===== src/rtl/decoder_pkg.sv =====
// Shared definitions for the ID stage of the pipelined MIPS core.
// Holds the opcode and funct encodings, the alucontrol codes and ctrl_t,
// the control bundle stored in the ID/EX register.
package decoder_pkg;

  localparam logic [5:0] OP_RTYPE  = 6'b000000;
  localparam logic [5:0] OP_REGIMM = 6'b000001;  // bltz
  localparam logic [5:0] OP_J      = 6'b000010;
  localparam logic [5:0] OP_BEQ    = 6'b000100;
  localparam logic [5:0] OP_ADDIU  = 6'b001001;
  localparam logic [5:0] OP_ORI    = 6'b001101;
  localparam logic [5:0] OP_LUI    = 6'b001111;
  localparam logic [5:0] OP_LW     = 6'b100011;
  localparam logic [5:0] OP_SW     = 6'b101011;

  localparam logic [5:0] FN_ADD = 6'b100001;
  localparam logic [5:0] FN_SUB = 6'b100011;
  localparam logic [5:0] FN_AND = 6'b100100;
  localparam logic [5:0] FN_OR  = 6'b100101;
  localparam logic [5:0] FN_SLT = 6'b101011;

  localparam logic [2:0] ALU_ADD = 3'b101;
  localparam logic [2:0] ALU_SUB = 3'b001;
  localparam logic [2:0] ALU_AND = 3'b111;
  localparam logic [2:0] ALU_OR  = 3'b110;
  localparam logic [2:0] ALU_SLT = 3'b000;
  localparam logic [2:0] ALU_NOP = 3'b011;

  typedef struct packed {
    logic       regwrite;
    logic       memwrite;
    logic       memtoreg;
    logic       alusrcbimm;
    logic       dojump;
    logic       lui;
    logic       br_eq;
    logic       br_ltz;
    logic       illegal;
    logic [2:0] alucontrol;
    logic [4:0] destreg;
  } ctrl_t;

  // Empty slot in the ID/EX register: no side effects, ALU idle.
  function automatic ctrl_t ctrl_bubble();
    ctrl_t c;
    c            = '0;
    c.alucontrol = ALU_NOP;
    return c;
  endfunction

endpackage


===== src/rtl/decoder_core.sv =====
// Purely combinational instruction decoder.
// Ports:
//   instr    in  32  instruction word
//   ctrl     out     decoded control bundle (illegal encodings give a safe, all-off bundle)
//   reads_rs out 1   instruction reads the register named in instr[25:21]
//   reads_rt out 1   instruction reads the register named in instr[20:16]
module decoder_core
  import decoder_pkg::*;
#(
  parameter int unsigned EN_EXT_OPS = 1
) (
  input  logic [31:0] instr,
  output ctrl_t       ctrl,
  output logic        reads_rs,
  output logic        reads_rt
);

  logic [5:0] op;
  logic [5:0] funct;
  logic       ext_ok;
  logic       unused_fields;

  assign op            = instr[31:26];
  assign funct         = instr[5:0];
  assign ext_ok        = (EN_EXT_OPS != 0);
  assign unused_fields = ^{instr[25:21], instr[10:6]};

  // Source usage is a property of the opcode alone; hazard detection uses it
  // even for encodings that turn out illegal.
  assign reads_rs = (op != OP_J) && (op != OP_LUI);
  assign reads_rt = (op == OP_RTYPE) || (op == OP_BEQ) || (op == OP_SW);

  always_comb begin
    ctrl            = '0;
    ctrl.alucontrol = ALU_NOP;
    case (op)
      OP_RTYPE: begin
        ctrl.regwrite = 1'b1;
        ctrl.destreg  = instr[15:11];
        case (funct)
          FN_ADD:  ctrl.alucontrol = ALU_ADD;
          FN_SUB:  ctrl.alucontrol = ALU_SUB;
          FN_AND:  ctrl.alucontrol = ALU_AND;
          FN_OR:   ctrl.alucontrol = ALU_OR;
          FN_SLT:  ctrl.alucontrol = ALU_SLT;
          default: ctrl.illegal    = 1'b1;
        endcase
      end
      OP_LW: begin
        ctrl.regwrite   = 1'b1;
        ctrl.memtoreg   = 1'b1;
        ctrl.alusrcbimm = 1'b1;
        ctrl.alucontrol = ALU_ADD;
        ctrl.destreg    = instr[20:16];
      end
      OP_SW: begin
        ctrl.memwrite   = 1'b1;
        ctrl.alusrcbimm = 1'b1;
        ctrl.alucontrol = ALU_ADD;
      end
      OP_BEQ: begin
        ctrl.br_eq      = 1'b1;
        ctrl.alucontrol = ALU_SUB;
      end
      OP_ADDIU: begin
        ctrl.regwrite   = 1'b1;
        ctrl.alusrcbimm = 1'b1;
        ctrl.alucontrol = ALU_ADD;
        ctrl.destreg    = instr[20:16];
      end
      OP_J: ctrl.dojump = 1'b1;
      OP_LUI: begin
        ctrl.regwrite = 1'b1;
        ctrl.lui      = 1'b1;
        ctrl.destreg  = instr[20:16];
        ctrl.illegal  = ~ext_ok;
      end
      OP_ORI: begin
        ctrl.regwrite   = 1'b1;
        ctrl.alusrcbimm = 1'b1;
        ctrl.alucontrol = ALU_OR;
        ctrl.destreg    = instr[20:16];
        ctrl.illegal    = ~ext_ok;
      end
      OP_REGIMM: begin
        ctrl.br_ltz     = 1'b1;
        ctrl.alucontrol = ALU_SLT;
        ctrl.illegal    = ~ext_ok;
      end
      default: ctrl.illegal = 1'b1;
    endcase
    // Anything undecodable must not touch architectural state.
    if (ctrl.illegal) begin
      ctrl         = ctrl_bubble();
      ctrl.illegal = 1'b1;
    end
  end

endmodule


===== src/rtl/pipelined_decoder.sv =====
// Registered ID stage: one instruction per cycle into the ID/EX register.
// Ports:
//   clk, reset_n            clock, synchronous active-low reset
//   in_valid/in_ready/instr instruction handshake from IF
//   flush                   redirect from EX, empties the ID/EX register
//   out_valid/out_ready     control bundle handshake toward EX
//   rs, rt, imm, jtarget    raw instruction fields of the held instruction
//   destreg + control bits  decoded bundle (br_eq/br_ltz resolved in EX)
//   illegal                 held instruction was undecodable
//   stall_count             saturating count of load-use bubbles
// Handshake: a transfer happens on an edge where valid and ready are both 1.
// out_valid, once 1, holds with the bundle stable until out_ready (or flush/reset).
module pipelined_decoder
  import decoder_pkg::*;
#(
  parameter int unsigned REG_ADDR_W  = 5,
  parameter int unsigned ALUCTRL_W   = 3,
  parameter int unsigned EN_EXT_OPS  = 1,
  parameter int unsigned STALL_CNT_W = 16
) (
  input  logic                   clk,
  input  logic                   reset_n,
  input  logic                   in_valid,
  output logic                   in_ready,
  input  logic [31:0]            instr,
  input  logic                   flush,
  output logic                   out_valid,
  input  logic                   out_ready,
  output logic [REG_ADDR_W-1:0]  rs,
  output logic [REG_ADDR_W-1:0]  rt,
  output logic [15:0]            imm,
  output logic [25:0]            jtarget,
  output logic [REG_ADDR_W-1:0]  destreg,
  output logic                   regwrite,
  output logic                   memwrite,
  output logic                   memtoreg,
  output logic                   alusrcbimm,
  output logic                   dojump,
  output logic                   lui,
  output logic                   br_eq,
  output logic                   br_ltz,
  output logic [ALUCTRL_W-1:0]   alucontrol,
  output logic                   illegal,
  output logic [STALL_CNT_W-1:0] stall_count
);

  ctrl_t dec;
  logic  dec_reads_rs;
  logic  dec_reads_rt;

  decoder_core #(.EN_EXT_OPS(EN_EXT_OPS)) u_core (
    .instr    (instr),
    .ctrl     (dec),
    .reads_rs (dec_reads_rs),
    .reads_rt (dec_reads_rt)
  );

  logic                   valid_q, valid_d;
  ctrl_t                  ctrl_q, ctrl_d;
  logic [25:0]            fields_q, fields_d;
  logic [STALL_CNT_W-1:0] stall_q, stall_d;
  logic                   adv, hazard, accept, src_match;

  always_comb begin
    adv       = ~valid_q | out_ready;
    src_match = (dec_reads_rs && (instr[25:21] == ctrl_q.destreg)) ||
                (dec_reads_rt && (instr[20:16] == ctrl_q.destreg));
    // Only a held load can create a load-use hazard; a bubble never does.
    hazard    = valid_q & ctrl_q.memtoreg & ctrl_q.regwrite &
                (ctrl_q.destreg != '0) & in_valid & src_match;
    // During flush the offered instruction is consumed and thrown away.
    in_ready  = reset_n & (flush | (adv & ~hazard));
    accept    = in_valid & in_ready & ~flush;

    valid_d  = valid_q;
    ctrl_d   = ctrl_q;
    fields_d = fields_q;
    stall_d  = stall_q;
    if (flush) begin
      valid_d  = 1'b0;
      ctrl_d   = ctrl_bubble();
      fields_d = '0;
    end else if (adv) begin
      valid_d  = accept;
      ctrl_d   = accept ? dec : ctrl_bubble();
      fields_d = accept ? instr[25:0] : '0;
      if (hazard && (stall_q != '1)) stall_d = stall_q + STALL_CNT_W'(1);
    end
  end

  always_ff @(posedge clk) begin
    if (!reset_n) begin
      valid_q  <= 1'b0;
      ctrl_q   <= ctrl_bubble();
      fields_q <= '0;
      stall_q  <= '0;
    end else begin
      valid_q  <= valid_d;
      ctrl_q   <= ctrl_d;
      fields_q <= fields_d;
      stall_q  <= stall_d;
    end
  end

  assign out_valid   = valid_q;
  assign rs          = REG_ADDR_W'(fields_q[25:21]);
  assign rt          = REG_ADDR_W'(fields_q[20:16]);
  assign imm         = fields_q[15:0];
  assign jtarget     = fields_q;
  assign destreg     = REG_ADDR_W'(ctrl_q.destreg);
  assign regwrite    = ctrl_q.regwrite;
  assign memwrite    = ctrl_q.memwrite;
  assign memtoreg    = ctrl_q.memtoreg;
  assign alusrcbimm  = ctrl_q.alusrcbimm;
  assign dojump      = ctrl_q.dojump;
  assign lui         = ctrl_q.lui;
  assign br_eq       = ctrl_q.br_eq;
  assign br_ltz      = ctrl_q.br_ltz;
  assign alucontrol  = ALUCTRL_W'(ctrl_q.alucontrol);
  assign illegal     = ctrl_q.illegal;
  assign stall_count = stall_q;

endmodule


===== config.mk =====
export PLATFORM = asap7
export DESIGN_NAME = pipelined_decoder
export DESIGN_NICKNAME = d
export VERILOG_FILES = /design/src/rtl/decoder_pkg.sv /design/src/rtl/decoder_core.sv /design/src/rtl/pipelined_decoder.sv
export SDC_FILE = /design/constraint.sdc
export NUM_CORES = 1
export LEC_CHECK = 0
export BUFFER_PORTS_ARGS = -buffer_cell BUFx2_ASAP7_75t_R
export CORE_MARGIN = 0.75
export CORE_UTILIZATION = 47
export CORNER = TC
export DETAILED_ROUTE_END_ITERATION = 8
export PLACE_DENSITY = 0.78
export SLEW_MARGIN = 20
export SYNTH_ARGS = -nofsm -noshare
export SYNTH_HDL_FRONTEND = slang
export SYNTH_HIERARCHICAL = 1
export SYNTH_MINIMUM_KEEP_SIZE = 0
export SYNTH_SLANG_ARGS = --single-unit

===== constraint.sdc =====
# times in ps, capacitances in fF
create_clock -name clk -period 310 [get_ports clk]
set_input_delay 31 -clock clk [delete_from_list [all_inputs] [get_ports clk]]
set_output_delay 31 -clock clk [all_outputs]
set_load 3 [all_outputs]

==> metrics.md, run 1 <==
| Metric | Value |
|---|---|
| Num CTS Buffers | 9 |
| DR pass1 iterations | 4 |
| Max transition margin | 66.5% |
| Reg2reg start | destreg[2] |
| Flops & latches, synth | 60 |
| Final wirelength | 1190 um |
| Flop-to-flop setup slack | -36 ps |
| Syn Area/Cell | 0.123 um^2 |
| Pwr Density | 6800 nW/um^2 |
| DIE HEIGHT | 11.7 um |
| Worst Hold Slack | 6.28 ps |
| Sequential cell area fraction in the yosys report | 35.6% |
| Worst reg-to-reg path cell count | 9 |
| Final setup viols | 59 |
| R2r endpoint | stall_count[10] |
| Crit-path slowest cell | DFFHQNx1 |
| RSZ-0062 raised after global routing | true |
| WL/cell | 1.83 um |
| CP Capture Type | output pin |
| Clock Latency Late Sink | 62 ps |
| Critical path required time | 279 ps |
| Max-cap violations | 0 |
| Mapped Cells | 398 |
| Cell Chain, Critical Path | XNOR2x2, OR4x1, OR3x1, AO21x1, OA21x2, OA21x2, BUFx6f |
| Delay-heaviest family, CP | compound AO/OA/AOI/OAI gates |
| Hold Violations, Final | 0 |
| Failing checks | negative setup slack |
| Hold path start | instr[9] |
| Syn_nets | 435 |
| F_max | 2770 MHz |
| WHS Endpoint | jtarget[9] |
| Largest net degree at the start of global routing | 45 |
| Remaining DRCs | 0 |
| Tmin final | 362 ps |
| # rows | 37 |
| XOR/XNOR share of the synthesized area | 2.28% |
| First-pass GRT wire length | 1870 um |
| Startpoint types | flop |
| Synth Cell Area | 49.1 um^2 |
| Htree depth | 3 |
| CTS tree | built |
| Worst setup margin | -51.6 ps |
| Slew @ Worst Pin | 107 ps |
| Core outline area | 102 um^2 |
| Post-DP HPWL | 860 um |
| DP Worst Slack | -23.1 ps |
| Congestion Overflow GR | 0 |
| Arr. time, crit path | 331 ps |
| Final Net Count | 608 |
| Yosys warns | 33 |
| Total Routing Usage GR | 10.4% |
| Max-slew violations | 0 |
| HP Class | input pin to flop |
| Vias in the first global route | 4289 |
| Ratio of cells with drive above 1 in the final layout | 50.7% |
| DR vias/cell | 6.95 |
| Die area | 137 um^2 |
| Via count | 4520 |
| Kind of critical path | flop to output pin |
| Main combinational cell family by area after synthesis | compound AO/OA/AOI/OAI gates |
| Final worst path period share | 117% |
| Port bufs | 123 |
| TritonCTS Sinks | 60 |
| CP most frequent cell | OA21x2 |
| Unique cell type count in the Yosys netlist | 37 |
| P_leak | 69.3 nW |
| Residual antenna-violating net count after detailed routing | 0 |
| Clock root cell | BUFx2 |
| Total chip power | 0.452 mW |
| Maximum VDD drop | 2.73 mV |
| WHS Path Cells | 3 |
| Max FO, Critical Path | 4 |
| Post-synthesis simple-gate area fraction | 20.2% |
| Antenna diodes | 0 |
| Initial Util | 48.2% |
| CTS Buffer Depth | 2 |
| Adder-Cell Fraction of Synth Area | 0% |
| Ports | 124 |
| Area Growth Syn to Fin | 35.1% |
| Outcome | finished with violations |
| Clock Pin Slew Worst Setup and Hold Paths | 32 ps |
| Post-synthesis compound-gate area fraction | 26.6% |
| Max incr delay on CP | 69 ps |
| Buf+Inv Stages, Crit Path | 1 |
| Die width | 11.7 um |
| Fin Clk Skew | 5.41 ps |
| Gpl congestion | 0.567 |
| DR iter-0 viols | 115 |
power by group:
group / total, mW / leakage [nW] / internal [mW] / switching (mW)
Clock: 0.146 / 1.49 / 0.0610 / 0.0850
Combinational: 0.0732 / 54.6 / 0.0360 / 0.0372
Sequential: 0.232 / 13.2 / 0.231 / 0.00105
Total: 0.452 / 69.3 / 0.328 / 0.123
metal layers:
| metal | wire length [um] | track usage, % |
|---|---|---|
| M2 | 390 | 21.4 |
| M3 | 608 | 21.6 |
| M4 | 133 | 3.53 |
| M5 | 56 | 3.97 |
| M6 | 0 | 0 |
| M7 | 0 | 0 |
worst max-delay path by stage:
stage,startpoint,end,slack (ps),cells after the start
floorplan,instr[29],in_ready,-6,11
global placement,instr[29],stall_count[1],-16,11
detailed placement,instr[28],jtarget[16],-23,11
CTS,destreg[2],in_ready,-49,8
global route,destreg[2],in_ready,-66,7
finish,destreg[1],in_ready,-52,7
sequential cells by signal, summed over array words and instances (netlist names), 3 cells and up:
| signal | count |
|---|---|
| stall_count | 16 |
| alucontrol | 3 |
| jtarget | 26 |
| destreg | 5 |
cell usage after synthesis (all sizes together):
cell | instances | area [um^2]
AO32 | 41 | 4.78
AND2 | 14 | 1.22
AOI22 | 3 | 0.437
AND5 | 5 | 0.583
AOI21 | 2 | 0.233
AND3 | 16 | 1.40
OR5 | 6 | 0.700
INV | 78 | 3.43
AO221 | 4 | 0.598
NOR2 | 11 | 1.02
AO211 | 2 | 0.467
AND4 | 7 | 0.714
OR2 | 6 | 0.525
OAI21 | 7 | 0.816
BUF | 52 | 4.08
XNOR2 | 5 | 0.802
XOR2 | 2 | 0.321
OA31 | 8 | 1.75
NOR3 | 2 | 0.321
OA222 | 1 | 0.175
OA21 | 6 | 0.612
OR3 | 11 | 0.962
DFFHQN | 60 | 17.5
NAND2 | 8 | 0.700
NAND3 | 1 | 0.160
AO31 | 4 | 0.933
OR4 | 16 | 1.63
AO21 | 7 | 0.612
AOI211 | 2 | 0.350
AO22 | 1 | 0.131
OA211 | 10 | 1.17
cells in the final DEF (no fill, tap or decap), types with 2 or more instances in the layout:
cell type  count
BUFx4f         2
BUFx3         54
INVx3          3
OA211x2       10
AO221x1        2
AOI211x1       2
DFFHQNx1      60
AND3x1        16
AOI21x1        2
OR3x1         11
INVx1         77
AO21x1         7
AO32x1        41
BUFx12f        4
AO31x2         4
NAND2x1        8
AND5x1         5
AND2x2        13
AO211x2        2
OR4x1         16
OA21x2         6
XOR2x2         2
AND4x1         7
AOI22x1        3
OA31x2         8
OR2x2          6
AND2x4         2
AO221x2        2
NOR3x1         2
NOR2x1        10
BUFx6f         7
OR5x1          6
OAI21x1        7
XNOR2x2        5
BUFx2        158
worst reg2reg max path, delay by kind of cell (launching register included):
kind                   cells  stage delay (ps)
AND/OR/NAND/NOR            4              156
buffers and inverters      3               68
AO/OA/AOI/OAI              2               56
flip-flops                 1               65
logic make-up (layout without fill, tap and decap cells):
kind of cell | after synthesis | count (layout)
AOI/OAI and AO/OA | 98 | 98
and+or+nand+nor | 103 | 104
xor gates and xnor gates | 7 | 7
DFF | 60 | 60
buffers and inverters | 130 | 307
per-stage QoR:
stage | instances | util [%] | instance area, um^2 | setup TNS (ps)
CTS | 641 | 63.6 | 64.9 | -221
global placement | 589 | 59.2 | 60.3 | -551
floorplan | 398 | - | 49.5 | -11.4
global route | 650 | 65.1 | 66.4 | -1191
detailed placement | 589 | 59.2 | 60.3 | -900
finish | 650 | 65.1 | 66.4 | -708
timing repair:
| action | in CTS | in global routing |
|---|---|---|
| pin swaps | 24 | 18 |
| setup buffers | 12 | 4 |
| endpoints found under the hold margin | 24 | 2 |
| endpoints found under the setup margin | 23 | 58 |
| cloned | 1 | 3 |
| gates resized for setup | 7 | 17 |
| hold buffers | 24 | 2 |
final cells by class:
type | instances | area, um^2
multi-input cells | 209 | 24.3
clock inverters | 3 | 0.219
flip-flops and latches | 60 | 17.5
repair buffers | 213 | 17.6
fillers | 525 | 35.6
inverters | 78 | 3.43
clock buffers | 13 | 1.17
well taps | 74 | 2.16
(Power assumes the default switching activity.)
==> inputs of run 2 (changes only) <==
--- a/config.mk
+++ b/config.mk
@@ -5,12 +5,13 @@
 export SDC_FILE = /design/constraint.sdc
 export NUM_CORES = 1
 export LEC_CHECK = 0
+export ABC_AREA = 1
 export BUFFER_PORTS_ARGS = -buffer_cell BUFx2_ASAP7_75t_R
 export CORE_MARGIN = 0.75
-export CORE_UTILIZATION = 47
+export CORE_UTILIZATION = 50
 export CORNER = TC
 export DETAILED_ROUTE_END_ITERATION = 8
-export PLACE_DENSITY = 0.78
+export PLACE_DENSITY = 0.79
 export SLEW_MARGIN = 20
 export SYNTH_ARGS = -nofsm -noshare
 export SYNTH_HDL_FRONTEND = slang
==> metrics.md, run 2 <==
| Metric | Value |
|---|---|
| Critical path required time | 279 ps (about the same) |
| WL/cell | 1.66 um (-9.4%) |
| Initial Util | 50.4% (+2.2 points) |
| Sequential cell area fraction in the yosys report | 26.9% (-8.7 points) |
| Final wirelength | 1260 um (+5.8%) |
| Congestion Overflow GR | 0 (unchanged) |
| Yosys top cell by area | DFFHQNx1 |
| Syn_nets | 561 (+29%) |
| Arr. time, crit path | 294 ps (-37 ps) |
| Total Routing Usage GR | 9.75% (-0.64 points) |
| Clock Pin Slew Worst Setup and Hold Paths | 23 ps (-10 ps) |
| Most frequent cells in the layout | 144 x BUFx2, 81 x NAND2x1, 74 x INVx1 |
| CTS Buffer Depth | 2 (unchanged) |
| Gpl congestion | 0.555 (-2.2%) |
| WHS Endpoint | jtarget[16] |
| Total chip power | 0.581 mW (+29%) |
| Final Net Count | 707 (+16%) |
| Syn Area/Cell | 0.124 um^2 (+0.65%) |
| Reg2reg start | destreg[0] |
| Most frequent standard cell in the layout excluding fill and tap cells | BUFx2 |
| Worst setup margin | -14.9 ps (+36.8 ps) |
| Max FO, Critical Path | 5 (+1) |
| Max-slew violations | 0 (unchanged) |
| Fin Clk Skew | 3.80 ps (-1.61 ps) |
| Maximum VDD drop | 2.70 mV (-0.94%) |
| Final worst path period share | 105% (-12 points) |
| WHS Path Cells | 3 (unchanged) |
| Vias in the first global route | 4681 (+9.1%) |
| Core outline area | 129 um^2 (+27%) |
| DIE HEIGHT | 12.9 um (+10%) |
| Yosys warns | 33 (unchanged) |
| Most frequent cell after synthesis | NAND2x1 |
| Slew @ Worst Pin | 152 ps (+44.8 ps) |
| TritonCTS Sinks | 60 (unchanged) |
| Num CTS Buffers | 9 (unchanged) |
| Synth async-reset ratio | 0% (unchanged) |
| Max-cap violations | 0 (unchanged) |
| Via count | 4638 (+2.6%) |
| Die width | 12.9 um (+10%) |
| Fillers | 659 (+26%) |
| Synth Flop Type | DFFHQNx1 |
| Kind of critical path | flop to output pin |
| DR pass1 iterations | 4 (unchanged) |
| P_leak | 74.6 nW (+7.7%) |
| HP Class | input pin to flop |
| Largest net degree at the start of global routing | 43 (-4.4%) |
| Clock root cell | BUFx4 |
| First-pass GRT wire length | 2090 um (+11%) |
| Mapped Cells | 524 (+32%) |
| RSZ-0062 raised after global routing | true |
| Util after Layout | 62.5% (-2.6 points) |
| Max FFs per register | 26 (unchanged) |
| Synth Cell Area | 65.1 um^2 (+33%) |
| R2r endpoint | stall_count[11] |
| Hold path start | instr[16] |
| Outcome | finished with violations |
| Final setup viols | 1 (-98%) |
| Antenna diodes | 0 (unchanged) |
| Worst reg-to-reg path cell count | 10 (+1) |
| Remaining DRCs | 0 (unchanged) |
| CP Capture Type | output pin |
| Ports | 124 (unchanged) |
| Max transition margin | 52.5% (-14 points) |
| Residual antenna-violating net count after detailed routing | 0 (unchanged) |
| Area Growth Syn to Fin | 24.0% |
| Die area | 167 um^2 (+21%) |
| Pwr Density | 7200 nW/um^2 (+5.9%) |
| Htree depth | 3 (unchanged) |
| Ratio of cells with drive above 1 in the final layout | 42.7% (-8.0 points) |
| F_max | 3080 MHz (+11%) |
| Hold Violations, Final | 0 (unchanged) |
| Tmin final | 325 ps (-36.8 ps) |
| Startpoint types | flop |
| Synth top area cells | DFFHQNx1 27%, NAND3x1 12%, AOI21x1 12% |
| Flops & latches, synth | 60 (unchanged) |
| CTS tree | built |
| Port bufs | 123 (unchanged) |
| Failing checks | negative setup slack |
| Flop-to-flop setup slack | 17 ps (+52 ps) |
| Share of the synthesized area in the top cell type | 26.9% (-8.7 points) |
| # rows | 42 (+14%) |
| Post-DP HPWL | 1000 um (+16%) |
| DR vias/cell | 6.11 (-12%) |
| DR iter-0 viols | 45 (-61%) |
| Clock Latency Late Sink | 63 ps (about the same) |
| Unique cell type count in the Yosys netlist | 30 (-19%) |
| Most frequent cells after synthesis | 81 x NAND2x1, 75 x INVx1, 66 x AOI21x1 |
-- run 2: cell types whose count changed after synthesis, sizes merged, moves of 7 or more --
cell	delta
AND3	-14
AO32	-41
AOI21	+64
INV	+7
NAND2	+87
NAND3	+50
NOR2	+34
OA211	-10
OA31	-8
OAI21	+16
OR3	-10
OR4	-16
XOR2	+12
-- run 2: per-stage QoR --
step	instance area (um^2)	worst slack, ps	hold slack, ps	cells	TNS (ps)
after floorplan	65.2	2.02	42.7	524	0
after global placement	75.8	0.671	63.7	714	0
after detailed placement	75.8	-4.47	65.0	714	-95.6
after CTS	80.3	-17.1	1.43	754	-17.1
after global routing	80.7	-27.4	1.35	759	-27.4
final	80.7	-14.9	4.92	759	-14.9
-- run 2: kinds of logic after synthesis --
kind of cell | after synthesis | synth area share [%]
and+or+nand+nor | 216 | 39.1
buffers and inverters | 133 | 12.1
DFF | 60 | 26.9
xor gates and xnor gates | 20 | 4.93
AOI/OAI and AO/OA | 95 | 16.9
-- run 2: what timing repair did --
action	in CTS	in global routing
endpoints found under the hold margin	20	2
setup endpoints to repair	1	3
setup buffers	4	3
gates resized for setup	4	1
hold buffers	20	2
pin swaps	5	0
-- run 2: worst max path at each step --
stage                     startpoint              end  slack (ps)  cells after the start
after floorplan            instr[31]   stall_count[2]           2                     12
after global placement     instr[31]      jtarget[21]         0.7                     13
after detailed placement   instr[31]  stall_count[11]          -4                     15
after CTS                 destreg[2]         in_ready         -17                      7
after global routing      destreg[0]         in_ready         -27                      7
final                     destreg[0]         in_ready         -15                      7
-- run 2: per-layer routing --
metal  routed length, um  GRT usage (%)
M3                   618           19.5
M7                     0              0
M6                     0              0
M5                    58           3.95
M2                   481           21.1
M4                    99           3.00
-- run 2: cell type report --
type / count / area (um^2) / area share [%]
Timing Repair Buffer: 183 / 14.4 / 17.8
Inverter: 85 / 3.95 / 4.89
Multi-Input combinational cell: 331 / 39.8 / 49.3
Clock buffer: 15 / 2.52 / 3.12
Sequential cell: 60 / 17.5 / 21.7
Clock inverter: 1 / 0.117 / 0.144
Tap cell: 84 / 2.45 / 3.03
-- run 2: report_power, final --
part | leakage [nW] | internal, mW | total [mW] | switching, mW
clock | 3.72 | 0.164 | 0.258 | 0.0938
combinational | 57.6 | 0.0347 | 0.0907 | 0.0560
sequential | 13.3 | 0.232 | 0.233 | 0.00101
total | 74.6 | 0.431 | 0.581 | 0.151
-- run 2: worst max-delay path: stages, from the launching register on --
cell and delay (ps):
DFFHQNx1 75, XNOR2x2 46, NOR3x1 14, NAND2x1 12
AOI21x1 21, NOR2x2 14, OA21x2 28, BUFx6f 18
